File: src/rtl/lane_mux_scheduler_pkg.sv
// Shared lane geometry, mode encodings and the round-robin search helper
// used by the lane multiplexing scheduler.
package lane_mux_scheduler_pkg;

    localparam int LANES     = 4;
    localparam int LANE_W    = 9;
    localparam int VALID_BIT = 8;

    typedef enum logic {
        MODE_FIXED = 1'b0,
        MODE_RR    = 1'b1
    } mode_e;

    typedef logic [1:0] lane_idx_t;

    typedef struct packed {
        logic      found;
        lane_idx_t lane;
    } grant_t;

    // First non-empty lane at or after ptr, wrapping; scanning from the far
    // end lets the nearest candidate overwrite earlier hits.
    function automatic grant_t rr_search(input logic [LANES-1:0] nonempty,
                                         input lane_idx_t        ptr);
        grant_t    g;
        lane_idx_t idx;
        g.found = 1'b0;
        g.lane  = ptr;
        for (int k = LANES - 1; k >= 0; k--) begin
            idx = ptr + lane_idx_t'(k);
            if (nonempty[idx]) begin
                g.found = 1'b1;
                g.lane  = idx;
            end
        end
        return g;
    endfunction

endpackage

File: src/rtl/lane_mux_scheduler_fifo.sv
// Per-lane byte FIFO: wrap-around pointers, occupancy count 0..DEPTH,
// flags derived from the registered count only.
module lane_fifo #(
    parameter int DEPTH = 2
) (
    input  logic       clk4f,
    input  logic       reset,
    input  logic       i_push,
    input  logic       i_pop,
    input  logic [7:0] i_din,
    output logic       o_full,
    output logic       o_empty,
    output logic [7:0] o_dout
);

    localparam int PTR_W = $clog2(DEPTH);
    localparam int CNT_W = $clog2(DEPTH + 1);

    logic [7:0]       r_mem [DEPTH];
    logic [PTR_W-1:0] r_wr_ptr;
    logic [PTR_W-1:0] r_rd_ptr;
    logic [CNT_W-1:0] r_count;
    logic             w_push_ok;
    logic             w_pop_ok;

    assign o_full    = (r_count == CNT_W'(DEPTH));
    assign o_empty   = (r_count == '0);
    // A full FIFO refuses the push even when it is being popped this edge.
    assign w_push_ok = i_push & ~o_full;
    assign w_pop_ok  = i_pop & ~o_empty;
    assign o_dout    = r_mem[r_rd_ptr];

    // NOTE: sequential state uses non-blocking assignments so every register samples pre-edge values.
    always_ff @(posedge clk4f or posedge reset) begin
        if (reset) begin
            r_wr_ptr <= '0;
            r_rd_ptr <= '0;
            r_count  <= '0;
        end else begin
            if (w_push_ok) r_wr_ptr <= r_wr_ptr + PTR_W'(1);
            if (w_pop_ok)  r_rd_ptr <= r_rd_ptr + PTR_W'(1);
            case ({w_push_ok, w_pop_ok})
                2'b10:   r_count <= r_count + CNT_W'(1);
                2'b01:   r_count <= r_count - CNT_W'(1);
                default: r_count <= r_count;
            endcase
        end
    end

    // NOTE: storage has no reset; the cleared count makes stale contents unreachable.
    always_ff @(posedge clk4f) begin
        if (w_push_ok) r_mem[r_wr_ptr] <= i_din;
    end

endmodule

File: src/rtl/lane_mux_scheduler.sv
// Schedules four buffered byte lanes onto one registered output lane using
// either fixed TDM slots or work-conserving round-robin.
module lane_mux_scheduler
    import lane_mux_scheduler_pkg::*;
#(
    parameter int         DEPTH     = 2,
    parameter logic [7:0] IDLE_BYTE = 8'h00
) (
    input  logic              clk4f,
    input  logic              reset,
    input  logic              mode_rr,
    input  logic [LANE_W-1:0] data0,
    input  logic [LANE_W-1:0] data1,
    input  logic [LANE_W-1:0] data2,
    input  logic [LANE_W-1:0] data3,
    output logic              in_ready0,
    output logic              in_ready1,
    output logic              in_ready2,
    output logic              in_ready3,
    input  logic              out_ready,
    output logic [LANE_W-1:0] data_out,
    output logic [1:0]        lane_out
);

    logic [LANE_W-1:0] w_data [LANES];
    logic [7:0]        w_dout [LANES];
    logic [LANES-1:0]  w_full;
    logic [LANES-1:0]  w_empty;
    logic [LANES-1:0]  w_pop;

    mode_e             r_mode;
    lane_idx_t         r_slot;
    lane_idx_t         r_ptr;

    mode_e             w_mode_in;
    lane_idx_t         w_slot_cur;
    lane_idx_t         w_slot_nxt;
    lane_idx_t         w_ptr_nxt;
    lane_idx_t         w_lane_nxt;
    logic [LANE_W-1:0] w_data_nxt;
    grant_t            w_grant;

    assign w_data[0] = data0;
    assign w_data[1] = data1;
    assign w_data[2] = data2;
    assign w_data[3] = data3;

    for (genvar gi = 0; gi < LANES; gi++) begin : g_lane
        lane_fifo #(.DEPTH(DEPTH)) u_fifo (
            .clk4f   (clk4f),
            .reset   (reset),
            .i_push  (w_data[gi][VALID_BIT]),
            .i_pop   (w_pop[gi]),
            .i_din   (w_data[gi][7:0]),
            .o_full  (w_full[gi]),
            .o_empty (w_empty[gi]),
            .o_dout  (w_dout[gi])
        );
    end

    assign in_ready0 = ~w_full[0];
    assign in_ready1 = ~w_full[1];
    assign in_ready2 = ~w_full[2];
    assign in_ready3 = ~w_full[3];

    // The mode input sampled at this advance selects the policy; leaving RR
    // for FIXED serves slot 0 on that same advance.
    // NOTE: every always_comb output gets a default first so no latch is inferred.
    always_comb begin
        w_mode_in  = mode_e'(mode_rr);
        w_slot_cur = (r_mode == MODE_RR && w_mode_in == MODE_FIXED) ? '0 : r_slot;
        w_grant    = rr_search(~w_empty, r_ptr);
        w_data_nxt = {1'b0, IDLE_BYTE};
        w_lane_nxt = w_slot_cur;
        w_slot_nxt = r_slot;
        w_ptr_nxt  = r_ptr;
        w_pop      = '0;
        if (w_mode_in == MODE_FIXED) begin
            w_slot_nxt = w_slot_cur + 2'd1;
            if (!w_empty[w_slot_cur]) begin
                w_pop[w_slot_cur] = out_ready;
                w_data_nxt        = {1'b1, w_dout[w_slot_cur]};
            end
        end else begin
            w_lane_nxt = r_ptr;
            if (w_grant.found) begin
                w_lane_nxt          = w_grant.lane;
                w_ptr_nxt           = w_grant.lane + 2'd1;
                w_pop[w_grant.lane] = out_ready;
                w_data_nxt          = {1'b1, w_dout[w_grant.lane]};
            end
        end
    end

    always_ff @(posedge clk4f or posedge reset) begin
        if (reset) begin
            r_mode   <= MODE_FIXED;
            r_slot   <= '0;
            r_ptr    <= '0;
            data_out <= {1'b0, IDLE_BYTE};
            lane_out <= '0;
        end else if (out_ready) begin
            r_mode   <= w_mode_in;
            r_slot   <= w_slot_nxt;
            r_ptr    <= w_ptr_nxt;
            data_out <= w_data_nxt;
            lane_out <= w_lane_nxt;
        end
    end

endmodule

File: config.mk
export PLATFORM = asap7
export DESIGN_NAME = lane_mux_scheduler
export DESIGN_NICKNAME = d
export VERILOG_FILES = /design/src/rtl/lane_mux_scheduler_pkg.sv /design/src/rtl/lane_mux_scheduler_fifo.sv /design/src/rtl/lane_mux_scheduler.sv
export SDC_FILE = /design/constraint.sdc
export NUM_CORES = 1
export LEC_CHECK = 0
export BUFFER_PORTS_ARGS = -buffer_cell BUFx3_ASAP7_75t_R
export CAP_MARGIN = 20
export CORE_MARGIN = 1
export CORE_UTILIZATION = 44
export CORNER = WC
export CTS_CLUSTER_DIAMETER = 15
export DETAILED_ROUTE_END_ITERATION = 6
export GPL_TIMING_DRIVEN = 0
export PLACE_DENSITY = 0.67
export SLEW_MARGIN = 20
export SYNTH_ARGS = -nofsm -noshare
export SYNTH_HDL_FRONTEND = slang
export SYNTH_SLANG_ARGS = --single-unit
File: constraint.sdc
# times in ps, capacitances in fF
create_clock -name clk4f -period 425 [get_ports clk4f]
set_input_delay 42.5 -clock clk4f [delete_from_list [all_inputs] [get_ports clk4f]]
set_output_delay 42.5 -clock clk4f [all_outputs]
set_load 0.5 [all_outputs]
# [Yosys cells after proc, flatten, opt, wreduce, memory -nomap -nowiden]
# Memory sizes are Yosys's and may differ from the RTL's.
# Cells that the tools add are included.
[word_totals] register_bits=32 ramBits=64 in_bits=40 out_inout_bits=15 word_cells=144 memories=4
[mem_list] name="g_lane[0].u_fifo.r_mem" depth=2 word_bits=8 read_ports=1 rd_clocked_by_memory_dff=0 write_ports=1 line="lane_mux_scheduler_fifo.sv:19" text="logic [7:0] r_mem [DEPTH];"
[mem_list] name="g_lane[1].u_fifo.r_mem" depth=2 word_bits=8 read_ports=1 rd_clocked_by_memory_dff=0 write_ports=1 line="lane_mux_scheduler_fifo.sv:19"
[mem_list] name="g_lane[2].u_fifo.r_mem" depth=2 word_bits=8 read_ports=1 rd_clocked_by_memory_dff=0 write_ports=1 line="lane_mux_scheduler_fifo.sv:19"
[mem_list] name="g_lane[3].u_fifo.r_mem" depth=2 word_bits=8 read_ports=1 rd_clocked_by_memory_dff=0 write_ports=1 line="lane_mux_scheduler_fifo.sv:19"
[op_classes] addsub=21 magnitude_cmp=10 n_eq_ne=12 n_mux=45 n_bitwise=22 reduce_logical=13
[op_table] op="binary-select mux 8 bit (select 2 bit)" count=2
[op_table] op="two-way mux 8 bit" count=4
[op_table] op="two-way mux 9 bit" count=3
[op_table] op="< comparator 2 x 3 -> 1 bit, second input constant" count=6
[op_table] op="equality test 2 bit, second input constant" count=8
[op_table] op="one-hot mux 2 bit (2 select lines)" count=4
[op_table] op="two-way mux 1 bit" count=15
[op_table] op="adder 2 x 1 -> 2 bit, second input constant" count=7
[op_table] op="two-way mux 3 bit" count=4
[op_table] op="two-way mux 4 bit" count=3
[op_table] op="binary-select mux 1 bit (select 2 bit)" count=5
[op_table] op="inverter 1 bit" count=9
[op_table] op="adder 1 bit, second input constant" count=8
[op_table] op="bitwise AND 1 bit" count=8
[op_table] op="bitwise AND 4 bit" count=2
[op_table] op="equality test 2 x 1 -> 1 bit, second input constant" count=4
[op_table] op="logical NOT 2 bit" count=4
[op_table] op="nonzero test 2 bit" count=4
[op_table] op="subtractor 2 x 1 -> 2 bit, second input constant" count=4
[op_table] op=">= comparator 3 bit, second input constant" count=2
[op_table] op="two-way mux 2 bit" count=3
[op_table] op="inverter 2 -> 3 bit" count=2
[op_table] op="adder 2 bit, second input constant" count=2
[op_table] op="demux 1 bit (select 2 bit)" count=2
[op_table] op="other kinds (5)" count=8

# [Logic depth before layout (Yosys ltp)]
# Gate-level depths: netlist (run 1).
[depth] depth_word=18 ltp_mapped=9

# [Cells and area by module]
# A second synthesis (run 1) with hierarchy kept.
[hier_totals] hier_cells=619 hier_area_um2=79.621
[by_module_without_submodules] module="lane_fifo" instances=4 cells_per_inst=105 area_per_inst_um2=13.997
[by_module_without_submodules] module="lane_mux_scheduler" instances=1 cells_per_inst=199 area_per_inst_um2=23.634

# [Least setup slack after synthesis (run 1)]
# Ideal clock, no wire load.
[synth_path] path_type="flip-flop to flip-flop" from="register g_lane[0].u_fifo.r_count[0]" to="register g_lane[0].u_fifo.r_count[1]" arrival_time_ps=444.1 t_required_ps=392.0 slack_ps=-52.1 path_stages_with_launch=9 path_buffers=1 synth_period_minus_slack_ps=477.1 cell_sequence="DFFASRHQNx1 -> AND2x2 -> OA211x2 -> OA21x2 -> OR5x1 -> AND3x2 -> XNOR2x1 -> AO32x1 -> BUFx3"
[synth_via] elab_chain_len=18 elab_cells_between_ends=36
[synth_lines] element="from (decl)" line="lane_mux_scheduler_fifo.sv:22" text="logic [CNT_W-1:0] r_count;"
[synth_lines] element="from (signal assigned)" line="lane_mux_scheduler_fifo.sv:43" text="2'b10: r_count <= r_count + CNT_W'(1);"
[synth_lines] element="from (signal assigned)" line="lane_mux_scheduler_fifo.sv:44" text="2'b01: r_count <= r_count - CNT_W'(1);"
[synth_lines] element="from (signal assigned)" line="lane_mux_scheduler_fifo.sv:45" text="default: r_count <= r_count;"
[synth_lines] element="logical NOT 2 bit" line="lane_mux_scheduler_fifo.sv:27" text="assign o_empty = (r_count == '0);"
[synth_lines] element="inverter 4 bit" line="lane_mux_scheduler.sv:72" text="w_grant = rr_search(~w_empty, r_ptr);"
[synth_lines] element="binary-select mux 1 bit (select 2 bit)" line="lane_mux_scheduler_pkg.sv:31" text="if (nonempty[idx]) begin"
[synth_lines] element="two-way mux 1 bit (not written as such)" line="lane_mux_scheduler_pkg.sv:31"
[synth_lines] element="two-way mux 3 bit (4 in a row)" line="lane_mux_scheduler_pkg.sv:31"
[synth_lines] element="< comparator 2 x 3 -> 1 bit (not written as such) or >= comparator 2 x 1 -> 1 bit (tied branches)" line="lane_mux_scheduler.sv:89" text="w_pop[w_grant.lane] = out_ready;"
[synth_lines] element="logical AND 1 bit (not written as such)" line="lane_mux_scheduler.sv:89"
[synth_lines] element="two-way mux 1 bit (not written as such)" line="lane_mux_scheduler.sv:89"
[synth_lines] element="demux 1 bit (select 2 bit)" line="lane_mux_scheduler.sv:89"
[synth_lines] element="bitwise AND 4 bit (no source line)"
[synth_lines] element="two-way mux 4 bit" line="lane_mux_scheduler.sv:86" text="if (w_grant.found) begin"
[synth_lines] element="two-way mux 4 bit" line="lane_mux_scheduler.sv:78" text="if (w_mode_in == MODE_FIXED) begin"
[synth_lines] element="bitwise AND 1 bit" line="lane_mux_scheduler_fifo.sv:30" text="assign w_pop_ok = i_pop & ~o_empty;"
[synth_lines] element="equality test 2 x 1 -> 1 bit or equality test 2 bit (tied branches)" line="lane_mux_scheduler_fifo.sv:42" text="case ({w_push_ok, w_pop_ok})"
[synth_lines] element="one-hot mux 2 bit (2 select lines) or nonzero test 2 bit (tied branches)"
# Several ways; a longest one is shown, not always the timed one. The select of a mux whose other input is x is not followed.
# A chain may end at the register's enable or synchronous reset.

# [Worst setup path after layout (run 1)]
[layout_path] from="register g_lane[3].u_fifo.r_count[0]" to="register g_lane[0].u_fifo.r_count[1]"
[layout_via] elab_chain_len=18 elab_cells_between_ends=30
[layout_lines] element="from (decl)" line="lane_mux_scheduler_fifo.sv:22"
[layout_lines] element="from (signal assigned)" line="lane_mux_scheduler_fifo.sv:43"
[layout_lines] element="from (signal assigned)" line="lane_mux_scheduler_fifo.sv:44"
[layout_lines] element="from (signal assigned)" line="lane_mux_scheduler_fifo.sv:45"
[layout_lines] element="logical NOT 2 bit (*)" line="lane_mux_scheduler_fifo.sv:27"
[layout_lines] element="inverter 4 bit" line="lane_mux_scheduler.sv:72"
[layout_lines] element="binary-select mux 1 bit (select 2 bit)" line="lane_mux_scheduler_pkg.sv:31"
[layout_lines] element="two-way mux 1 bit (not written as such)" line="lane_mux_scheduler_pkg.sv:31"
[layout_lines] element="two-way mux 3 bit (4 in a row)" line="lane_mux_scheduler_pkg.sv:31"
[layout_lines] element="< comparator 2 x 3 -> 1 bit (not written as such) or >= comparator 2 x 1 -> 1 bit (tied branches)" line="lane_mux_scheduler.sv:89"
[layout_lines] element="logical AND 1 bit (not written as such)" line="lane_mux_scheduler.sv:89"
[layout_lines] element="two-way mux 1 bit (not written as such)" line="lane_mux_scheduler.sv:89"
[layout_lines] element="demux 1 bit (select 2 bit)" line="lane_mux_scheduler.sv:89"
[layout_lines] element="bitwise AND 4 bit (no source line)"
[layout_lines] element="two-way mux 4 bit" line="lane_mux_scheduler.sv:86"
[layout_lines] element="two-way mux 4 bit (*)" line="lane_mux_scheduler.sv:78"
[layout_lines] element="bitwise AND 1 bit (*)" line="lane_mux_scheduler_fifo.sv:30"
[layout_lines] element="equality test 2 x 1 -> 1 bit or equality test 2 bit (tied branches)" line="lane_mux_scheduler_fifo.sv:42"
[layout_lines] element="one-hot mux 2 bit (2 select lines) or nonzero test 2 bit (tied branches)"
# Every way passes the cells marked *; elsewhere a longest branch is shown, timed or not. The select of a mux whose other input is x is not followed.

==> results of run 1 <==
==> sequential cells by signal, indices dropped and copies added (netlist names) <==
register	count
r_ptr	2
lane_out	2
data_out	9
r_mode	1
g_lane.u_fifo.r_rd_ptr	4
g_lane.u_fifo.r_mem	64
r_slot	2
g_lane.u_fifo.r_count	8
g_lane.u_fifo.r_wr_ptr	4
==> where the power goes <==
group | switching (mW) | internal [mW]
clock network | 0.0675 | 0.0537
logic | 0.386 | 0.467
registers | 0.0711 | 0.389
total | 0.524 | 0.910
==> cell families after synthesis <==
kind of cell,after synthesis,synth area share [%]
other cells,1,0.0577
buf+inv,76,5.98
flops,96,40.6
xor+xnor,20,4.25
compound gates,184,25.4
simple gates,202,23.7
==> worst paths after layout <==
path,startpoint,endpoint,slack [ps],cells after the start
setup / recovery,g_lane[3].u_fifo.r_count[0],g_lane[0].u_fifo.r_count[1],-80,9
hold / removal,data2[5],g_lane[2].u_fifo.r_mem[1][5],7,3
setup reg to reg,g_lane[3].u_fifo.r_count[0],g_lane[0].u_fifo.r_count[1],-80,9
hold reg to reg,lane_out[0],lane_out[0],82,1
max in group asynchronous,reset,g_lane[2].u_fifo.r_count[1],325,6
min in group asynchronous,reset,g_lane[3].u_fifo.r_wr_ptr,23,5
==> cell type report <==
class	count	area, um2	area share [%]
Clock inverter	2	0.146	0.150
Tap cell	96	2.80	2.88
Tie cell	32	1.40	1.44
Clock buffer	14	1.59	1.64
Buffer	26	2.51	2.58
Inverter	42	1.85	1.91
Sequential cell	96	30.8	31.7
Timing Repair Buffer	181	14.7	15.1
Multi-Input combinational cell	406	41.4	42.6
==> stage by stage <==
stage	instances	setup WS (ps)	hold slack, ps
3_5_place_dp	761	-87.4	53.5
3_3_place_gp	759	-85.5	80.2
4_1_cts	866	-71.6	0.0455
5_1_grt	895	-85.8	1.06
6_report	895	-79.9	7.45
2_1_floorplan	610	-49.9	55.2
==> routing by layer <==
| layer | GRT usage [%] | routed length (um) | vias up |
|---|---|---|---|
| M5 | 1.98 | 43 | 0 |
| M6 | 0 | 0 | 0 |
| M3 | 18.3 | 820 | 267 |
| M7 | 0 | 0 | - |
| M1 | - | - | 2341 |
| M2 | 19.3 | 609 | 3159 |
| M4 | 2.11 | 111 | 52 |
==> cells in the mapped netlist, types with 4 or more instances <==
cell type    number  area share, %
AOI21x1          12            1.8
AND4x1            4           0.54
OR3x1             7           0.81
AO21x1           77            8.9
OR2x2             7           0.81
NOR2x1           62            7.2
OAI21x1           4           0.62
AND3x1            7           0.81
OA21x2           45            6.1
AO221x1           8            1.5
XNOR2x2          15            3.2
OA211x2          20            3.1
AO22x1            8            1.4
DFFASRHQNx1      32             16
XOR2x2            4           0.85
DFFHQNx1         64             25
BUFx2            27            2.6
AND2x2           39            4.5
INVx1            42            2.4
AO32x1            4           0.62
BUFx3             5           0.58
NAND2x1          69            8.0
==> worst max-delay path: cells and delay by family (launching register included) <==
kind	cells	cell delay, ps
AOI/OAI and AO/OA	3	106
and+or+nand+nor	3	175
xor gates and xnor gates	1	16
buffers and inverters	2	67
DFF	1	112
==> repair_timing <==
item,CTS,global route
hold buffers,61,28
hold endpoints to repair,85,31
setup buffers,30,4
setup endpoints to repair,56,53
pin swaps,22,7
cloned,3,0
gates resized for setup,31,9
==> reports/summary.txt, run 1 <==
Total CTS buffers - 9
Placed cell area - 85.3 um2
GRT Util Overall - 8.62%
Power density cells - 14800 nW/um2
Core area - 169 um2
Post-DRT Antenna Nets - 0
Area delta synth->final - 28.2%
Commonest non-fill, non-tap cells in the layout - BUFx2 (127), AO21x1 (76), BUFx3 (70)
First-pass GRT wire length - 2540 um
# diodes - 0
Synth async-reset ratio - 33.3%
Minimum clock period - 505 ps
Hold Fails Final Rpt - 0
Design area - 97.2 um2
Vias in the first global route - 5415
Total power - 1.44 mW
Most common cell after layout, fill and taps aside - BUFx2
Fin nets - 834
Least-Margin Pin Slew - 122 ps
Final Core Density - 57.4%
CP max stage cell - DFFASRHQNx1
Worst Slack Setup Final - -79.9 ps
Data required, critical path - 494 ps
Clock sink total - 96
CTS H-tree depth - 3
RSZ-0062 raised after global routing - yes
Critical path fanouts, max - 3
Gr ovfl total - 0
Starting density of the core - 44.7%
Number of I/O pins - 55
Final setup viols - 22
Detailed placer's ending HPWL - 1150 um
Critical Path AT - 573 ps
TritonCTS clock tree - built
Synth cell types - 36
Row count - 48
Setup TNS - -1344 ps
Failing checks - negative setup slack
Cells after Synth - 579
Pleak - 1040 nW
Port-buffer cells - 53
Cell repeated most along the worst path - BUFx3
Clock skew - 7.51 ps
Synthesized area - 75.8 um2
Rel. slew slack - 61.8%
Fin crit share - 119%
Startpoint Class - flop
Status - finished, violations left
Synth Register Bits - 96
Max Slew Vio Count - 0
DR pass1 iterations - 4
Syn avg cell area - 0.131 um2
Initial DRC Count - 148
Via count - 5819
Seq/Total Area, Yosys - 40.6%
Max stage delay on crit path - 112 ps
Clock buffer depth - 2
Post-Route WL - 1580 um
Die width - 15.1 um
CP endpoint kind - flop
Avg Vias per Cell - 6.50
Dominant synthesized flop cell - DFFHQNx1
Root Buffer - BUFx4
Worst Hold Class - in -> reg
Share of layout cells above drive strength 1 - 46.9%
Largest net degree at the start of global routing - 17
# fillers - 886
Crit path kind - reg -> reg
Residual DRC - 0
CTS clk-pin slew, worst paths - 42 ps
Avg WL per Cell - 1.77 um
Clk Latency, worst-skew pair - 96 ps
Syn. warnings - 1
Crit path cell chain - BUFx3, AND5x1, AO31x2, OAI22x1, OR5x1, AND3x2, XNOR2x1, AO32x1, BUFx3
VDD IR max - 0.00332 V
GPL Wtd Cong - 0.586
Die height - 15.1 um
Fmax - 1.98 GHz
Die area - 229 um2
Max_cap viols - 0
No activity file was read; power rests on OpenSTA's default activity.
==> run 2: changes to the inputs <==
--- a/config.mk
+++ b/config.mk
@@ -14,7 +14,6 @@
 export DETAILED_ROUTE_END_ITERATION = 6
 export GPL_TIMING_DRIVEN = 0
 export PLACE_DENSITY = 0.67
-export SLEW_MARGIN = 20
 export SYNTH_ARGS = -nofsm -noshare
 export SYNTH_HDL_FRONTEND = slang
 export SYNTH_SLANG_ARGS = --single-unit
==> constraint.sdc (replaced) <==
# times in ps, capacitances in fF
create_clock -name clk4f -period 430 [get_ports clk4f]
set_input_delay 43 -clock clk4f [delete_from_list [all_inputs] [get_ports clk4f]]
set_output_delay 43 -clock clk4f [all_outputs]
set_load 0.5 [all_outputs]
==> run 2 against run 1 <==
The run still ends with negative setup slack unresolved. Cell area down 0.23%. Maximum frequency about the same. Critical endpoint is now data_out[3]. Routed wire length up 0.13%.
==> reports/summary.txt, run 2 (same netlist as run 1, synthesis figures left out) <==
Status - finished, violations left
Failing checks - negative setup slack
Via count - 5790
TritonCTS clock tree - built
Startpoint Class - flop
Share of layout cells above drive strength 1 - 46.3%
Buf+Inv Stages, Crit Path - 1
Die area - 229 um2
Largest register FFs - 64
Max Slew Vio Count - 0
Worst Slack Setup Final - -74.6 ps
Post-Route WL - 1590 um
First-pass GRT wire length - 2520 um
Die height - 15.1 um
VDD IR max - 0.00383 V
CTS H-tree depth - 3
Starting density of the core - 44.7%
Fmax - 1.98 GHz
Power density cells - 14700 nW/um2
Post-DRT Antenna Nets - 0
Rel. slew slack - 60.0%
Register Area - 30.8 um2
Commonest non-fill, non-tap cells in the layout - BUFx2 (123), AO21x1 (77), BUFx3 (65)
GPL Wtd Cong - 0.584
Max_cap viols - 0
Number of I/O pins - 55
Clock buffer depth - 2
Fin nets - 830
Die width - 15.1 um
Pleak - 1050 nW
Core area - 169 um2
Largest net degree at the start of global routing - 18
# diodes - 0
R2r worst-path depth - 8
Critical path fanouts, max - 6
Crit path kind - reg -> reg
Critical Path AT - 574 ps
Clock sink total - 96
Vias in the first global route - 5463
Worst Hold Class - in -> async
Max stage delay on crit path - 123 ps
Data required, critical path - 500 ps
Avg Vias per Cell - 6.50
Crit path cell chain - NAND2x1, OA211x2, OA21x2, OR3x2, BUFx6f, NOR2x1, AO21x1, AO221x1
Total CTS buffers - 9
Worst R2R End - data_out[3]
Gr ovfl total - 0
Multi-input logic area - 41.3 um2
Hold Fails Final Rpt - 0
Clk Latency, worst-skew pair - 99 ps
R2r setup slk - -75 ps
Worst r2r src - g_lane[3].u_fifo.r_count[0]
Most flops, register - g_lane.u_fifo.r_mem
Most common cell after layout, fill and taps aside - BUFx2
Avg WL per Cell - 1.78 um
Least-Margin Pin Slew - 128 ps
GRT Util Overall - 8.55%
Row count - 48
Setup TNS - -1273 ps
Final setup viols - 23
CP top delay family - compound AO/OA/AOI/OAI gates
Hold_ws - 11.3 ps
DR pass1 iterations - 4
Residual DRC - 0
Area delta synth->final - 27.9%
Initial DRC Count - 170
Clock skew - 9.04 ps
Root Buffer - BUFx4
CP max stage cell - DFFASRHQNx1
Minimum clock period - 505 ps
CTS clk-pin slew, worst paths - 47 ps
Detailed placer's ending HPWL - 1150 um
Final Core Density - 57.2%
Fin crit share - 117%
Port-buffer cells - 53
# fillers - 938
Biggest regs - g_lane.u_fifo.r_mem: 64 flops, data_out: 9 flops, g_lane.u_fifo.r_count: 8 flops
RSZ-0062 raised after global routing - yes
CP endpoint kind - flop
## run 2: changes by cell type in the layout (fill, tap and decap cells not counted), sizes merged
cell | before | now
BUF | 221 | 215
INV | 44 | 46
## run 2: final cells by class
cell class                 instances  area share [%]
buffer                            28            2.80
clock buffer                      12            1.52
clock inverter                     4           0.331
inverter                          42            1.93
multi-input combinational        406            42.6
sequential                        96            31.8
tap                               96            2.89
tie                               32            1.44
timing repair buffer             175            14.7
## run 2: worst max-delay path by stage
stage                     slack [ps]                   startpoint                     endpoint  depth (start not counted)
final                            -75  g_lane[3].u_fifo.r_count[0]                  data_out[3]                          8
after global routing             -81  g_lane[3].u_fifo.r_count[0]                  data_out[4]                          8
after CTS                        -73  g_lane[3].u_fifo.r_count[0]    g_lane[2].u_fifo.r_rd_ptr                          7
after detailed placement         -83  g_lane[3].u_fifo.r_count[0]  g_lane[2].u_fifo.r_count[0]                          7
after global placement           -79  g_lane[3].u_fifo.r_count[0]    g_lane[2].u_fifo.r_rd_ptr                          7
after floorplan                  -45  g_lane[2].u_fifo.r_count[1]  g_lane[0].u_fifo.r_count[1]                          8
## run 2: worst min-delay path: cells and delay by family
kind	cells	cell delay, ps
buf+inv	4	122
## run 2: timing repair
action,4_1_cts,5_1_grt
setup buffers,15,22
pin swaps,14,16
hold buffers,71,11
setup endpoints to repair,45,48
resized for setup,19,27
cloned,1,1
hold endpoints to repair,84,11
## run 2: through the flow
stage | worst slack (ps) | total power [mW] | instance area (um2) | instances
2_1_floorplan | -44.9 | 1.11 | 77.4 | 610
3_3_place_gp | -79.0 | 1.22 | 84.9 | 759
3_5_place_dp | -82.6 | 1.22 | 85.1 | 760
4_1_cts | -73.1 | 1.39 | 93.6 | 859
5_1_grt | -80.8 | 1.48 | 96.9 | 891
6_report | -74.6 | 1.43 | 96.9 | 891
## run 2: report_power, final
group	internal, mW	switching (mW)
Clock	0.0529	0.0703
Combinational	0.464	0.380
Sequential	0.385	0.0719
## run 2: routing by layer
layer | share of wire (%) | wire length (um) | global-route usage (%) | vias up
M1 | - | - | - | 2332
M2 | 38 | 609 | 18.8 | 3173
M3 | 52 | 830 | 18.1 | 238
M4 | 6.5 | 103 | 2.25 | 47
M5 | 2.6 | 41 | 2.31 | 0
M6 | 0 | 0 | 0 | 0
M7 | 0 | 0 | 0 | -
==> run 3: changes to the inputs <==
--- a/config.mk
+++ b/config.mk
@@ -17,3 +17,4 @@
 export SYNTH_ARGS = -nofsm -noshare
 export SYNTH_HDL_FRONTEND = slang
 export SYNTH_SLANG_ARGS = --single-unit
+export TNS_END_PERCENT = 50
==> run 3 against run 2 <==
Total power decreased by 0.49%. Count of clock-buffer cells in the layout increased by 3. Sequential power about the same. First-iteration DRC count increased by 14%. The run still ends with negative setup slack unresolved. Critical endpoint is now data_out[4]. Maximum frequency increased by 1.2%. Sequential cell count unchanged. Worst hold slack got worse by 3.9 ps. Cell area increased by 0.44%. Cell count increased by 0.90%. Global-route usage increased by 0.15 points. Non-clock buffer count increased by 8. Via count increased by 2.1%.
==> reports/summary.txt, run 3 (same netlist as run 1, synthesis figures left out) <==
Hold Fails Final Rpt - 0
DR pass1 iterations - 4
Hold Path Sink - g_lane[0].u_fifo.r_mem[1][6]
Biggest regs - g_lane.u_fifo.r_mem: 64 flops, data_out: 9 flops, g_lane.u_fifo.r_count: 8 flops
Worst Hold Class - in -> reg
Critical path fanouts, max - 9
Least-Margin Pin Slew - 130 ps
Share of layout cells above drive strength 1 - 46.8%
RSZ-0062 raised after global routing - yes
Max Slew Vio Count - 0
Number of I/O pins - 55
CP max stage cell - DFFASRHQNx1
Failing checks - negative setup slack
Avg WL per Cell - 1.80 um
Fin crit share - 116%
Fmax - 2.01 GHz
# fillers - 872
CTS H-tree depth - 3
Power density cells - 14600 nW/um2
Vias in the first global route - 5448
Data required, critical path - 497 ps
TritonCTS clock tree - built
Initial DRC Count - 194
Avg Vias per Cell - 6.58
Row count - 48
Clock sink total - 96
First-pass GRT wire length - 2560 um
GPL Wtd Cong - 0.584
Hold Crit Start - data0[6]
Max stage delay on crit path - 121 ps
Status - finished, violations left
Rel. slew slack - 59.2%
Startpoint Class - flop
Largest register FFs - 64
Die height - 15.1 um
Worst r2r src - g_lane[3].u_fifo.r_count[0]
# diodes - 0
Total CTS buffers - 9
Via count - 5913
Crit path kind - reg -> reg
Most common cell after layout, fill and taps aside - BUFx2
Commonest non-fill, non-tap cells in the layout - BUFx2 (131), AO21x1 (77), BUFx3 (67)
Post-Route WL - 1620 um
VDD IR max - 0.00345 V
Residual DRC - 0
Crit path cell chain - NAND2x1, OA211x2, OA21x2, OR3x2, BUFx6f, NOR2x1, AO21x1, AO221x1
Hold path cells - 3
Detailed placer's ending HPWL - 1150 um
Die area - 229 um2
Root Buffer - BUFx4
M3 GRT Util - 18.0%
R2r worst-path depth - 8
CP endpoint kind - flop
GRT busiest layer - M2
Critical Path AT - 566 ps
GRT Util Overall - 8.70%
Hold_ws - 7.39 ps
CP top delay family - compound AO/OA/AOI/OAI gates
Most flops, register - g_lane.u_fifo.r_mem
Max_cap viols - 0
Port-buffer cells - 53
Post-place setup slack - -77.0 ps
Buf+Inv Stages, Crit Path - 1
Die width - 15.1 um
Worst Slack Setup Final - -68.6 ps
Worst R2R End - data_out[4]
Grt M2 use - 19.7%
Gr ovfl total - 0
Fin nets - 838
Pleak - 1050 nW
Minimum clock period - 499 ps
Final setup viols - 38
CTS clk-pin slew, worst paths - 41 ps
R2r setup slk - -69 ps
Clk Latency, worst-skew pair - 96 ps
Core area - 169 um2
GR Layer Usage M4 - 2.15%
Starting density of the core - 44.7%
Post-DRT Antenna Nets - 0
Clock buffer depth - 2
Area delta synth->final - 28.5%
Clock skew - 7.28 ps
Largest net degree at the start of global routing - 21
## run 3: worst reg2reg max path, stage delays in order, from the launching register on
cell and delay (ps):
DFFASRHQNx1 121, NAND2x1 45, OA211x2 66, OA21x2 40
OR3x2 72, BUFx6f 44, NOR2x1 22, AO21x1 25
AO221x1 37
## run 3: area by class of cell
class	count	area, um2	share of cell area [%]
Multi-Input combinational cell	406	41.2	42.3
Sequential cell	96	30.8	31.6
Timing Repair Buffer	181	14.6	15.0
Buffer	30	3.22	3.31
Tap cell	96	2.80	2.88
Inverter	42	1.87	1.92
Clock buffer	15	1.44	1.48
Tie cell	32	1.40	1.44
Clock inverter	1	0.0729	0.0749
## run 3: repair_timing
action	in CTS	in global routing
setup endpoints to repair	51	60
endpoints found under the hold margin	79	35
gates resized for setup	34	15
gates cloned	1	0
setup buffers	24	8
pin swaps	18	11
hold buffers	64	30
## run 3: report_power, final
group          leakage [nW]  total (mW)  switching, mW  internal, mW
Combinational           746       0.856          0.387         0.469
Clock                  23.5       0.108         0.0638        0.0439
Sequential              278       0.455         0.0693         0.385
Total                  1050        1.42          0.520         0.898
## run 3: worst max-delay path by stage
stage | endpoint | cells after the start | slack [ps] | start
final | data_out[4] | 8 | -69 | g_lane[3].u_fifo.r_count[0]
after CTS | data_out[3] | 8 | -62 | g_lane[3].u_fifo.r_count[0]
after global placement | g_lane[2].u_fifo.r_rd_ptr | 7 | -80 | g_lane[3].u_fifo.r_count[0]
after detailed placement | g_lane[2].u_fifo.r_rd_ptr | 7 | -77 | g_lane[3].u_fifo.r_count[1]
after floorplan | g_lane[0].u_fifo.r_count[1] | 8 | -46 | g_lane[2].u_fifo.r_count[1]
after global routing | data_out[4] | 8 | -77 | g_lane[3].u_fifo.r_count[0]
## run 3: per-layer routing
metal	share of wire [%]	wire [um]	up-vias
M3	51	819	334
M5	2.5	41	4
M1	-	-	2347
M7	0.37	6	-
M6	0	0	4
M4	8.5	138	51
M2	38	614	3173
## run 3: per-stage QoR
step	total power [mW]	std cells	setup TNS, ps	util [%]	area (um2)
2_1_floorplan	1.11	610	-607	-	77.3
3_3_place_gp	1.22	759	-1715	50.1	84.8
3_5_place_dp	1.23	760	-1763	50.2	85.0
4_1_cts	1.39	863	-1061	55.6	94.2
5_1_grt	1.47	899	-1764	57.5	97.4
6_report	1.42	899	-1368	57.5	97.4
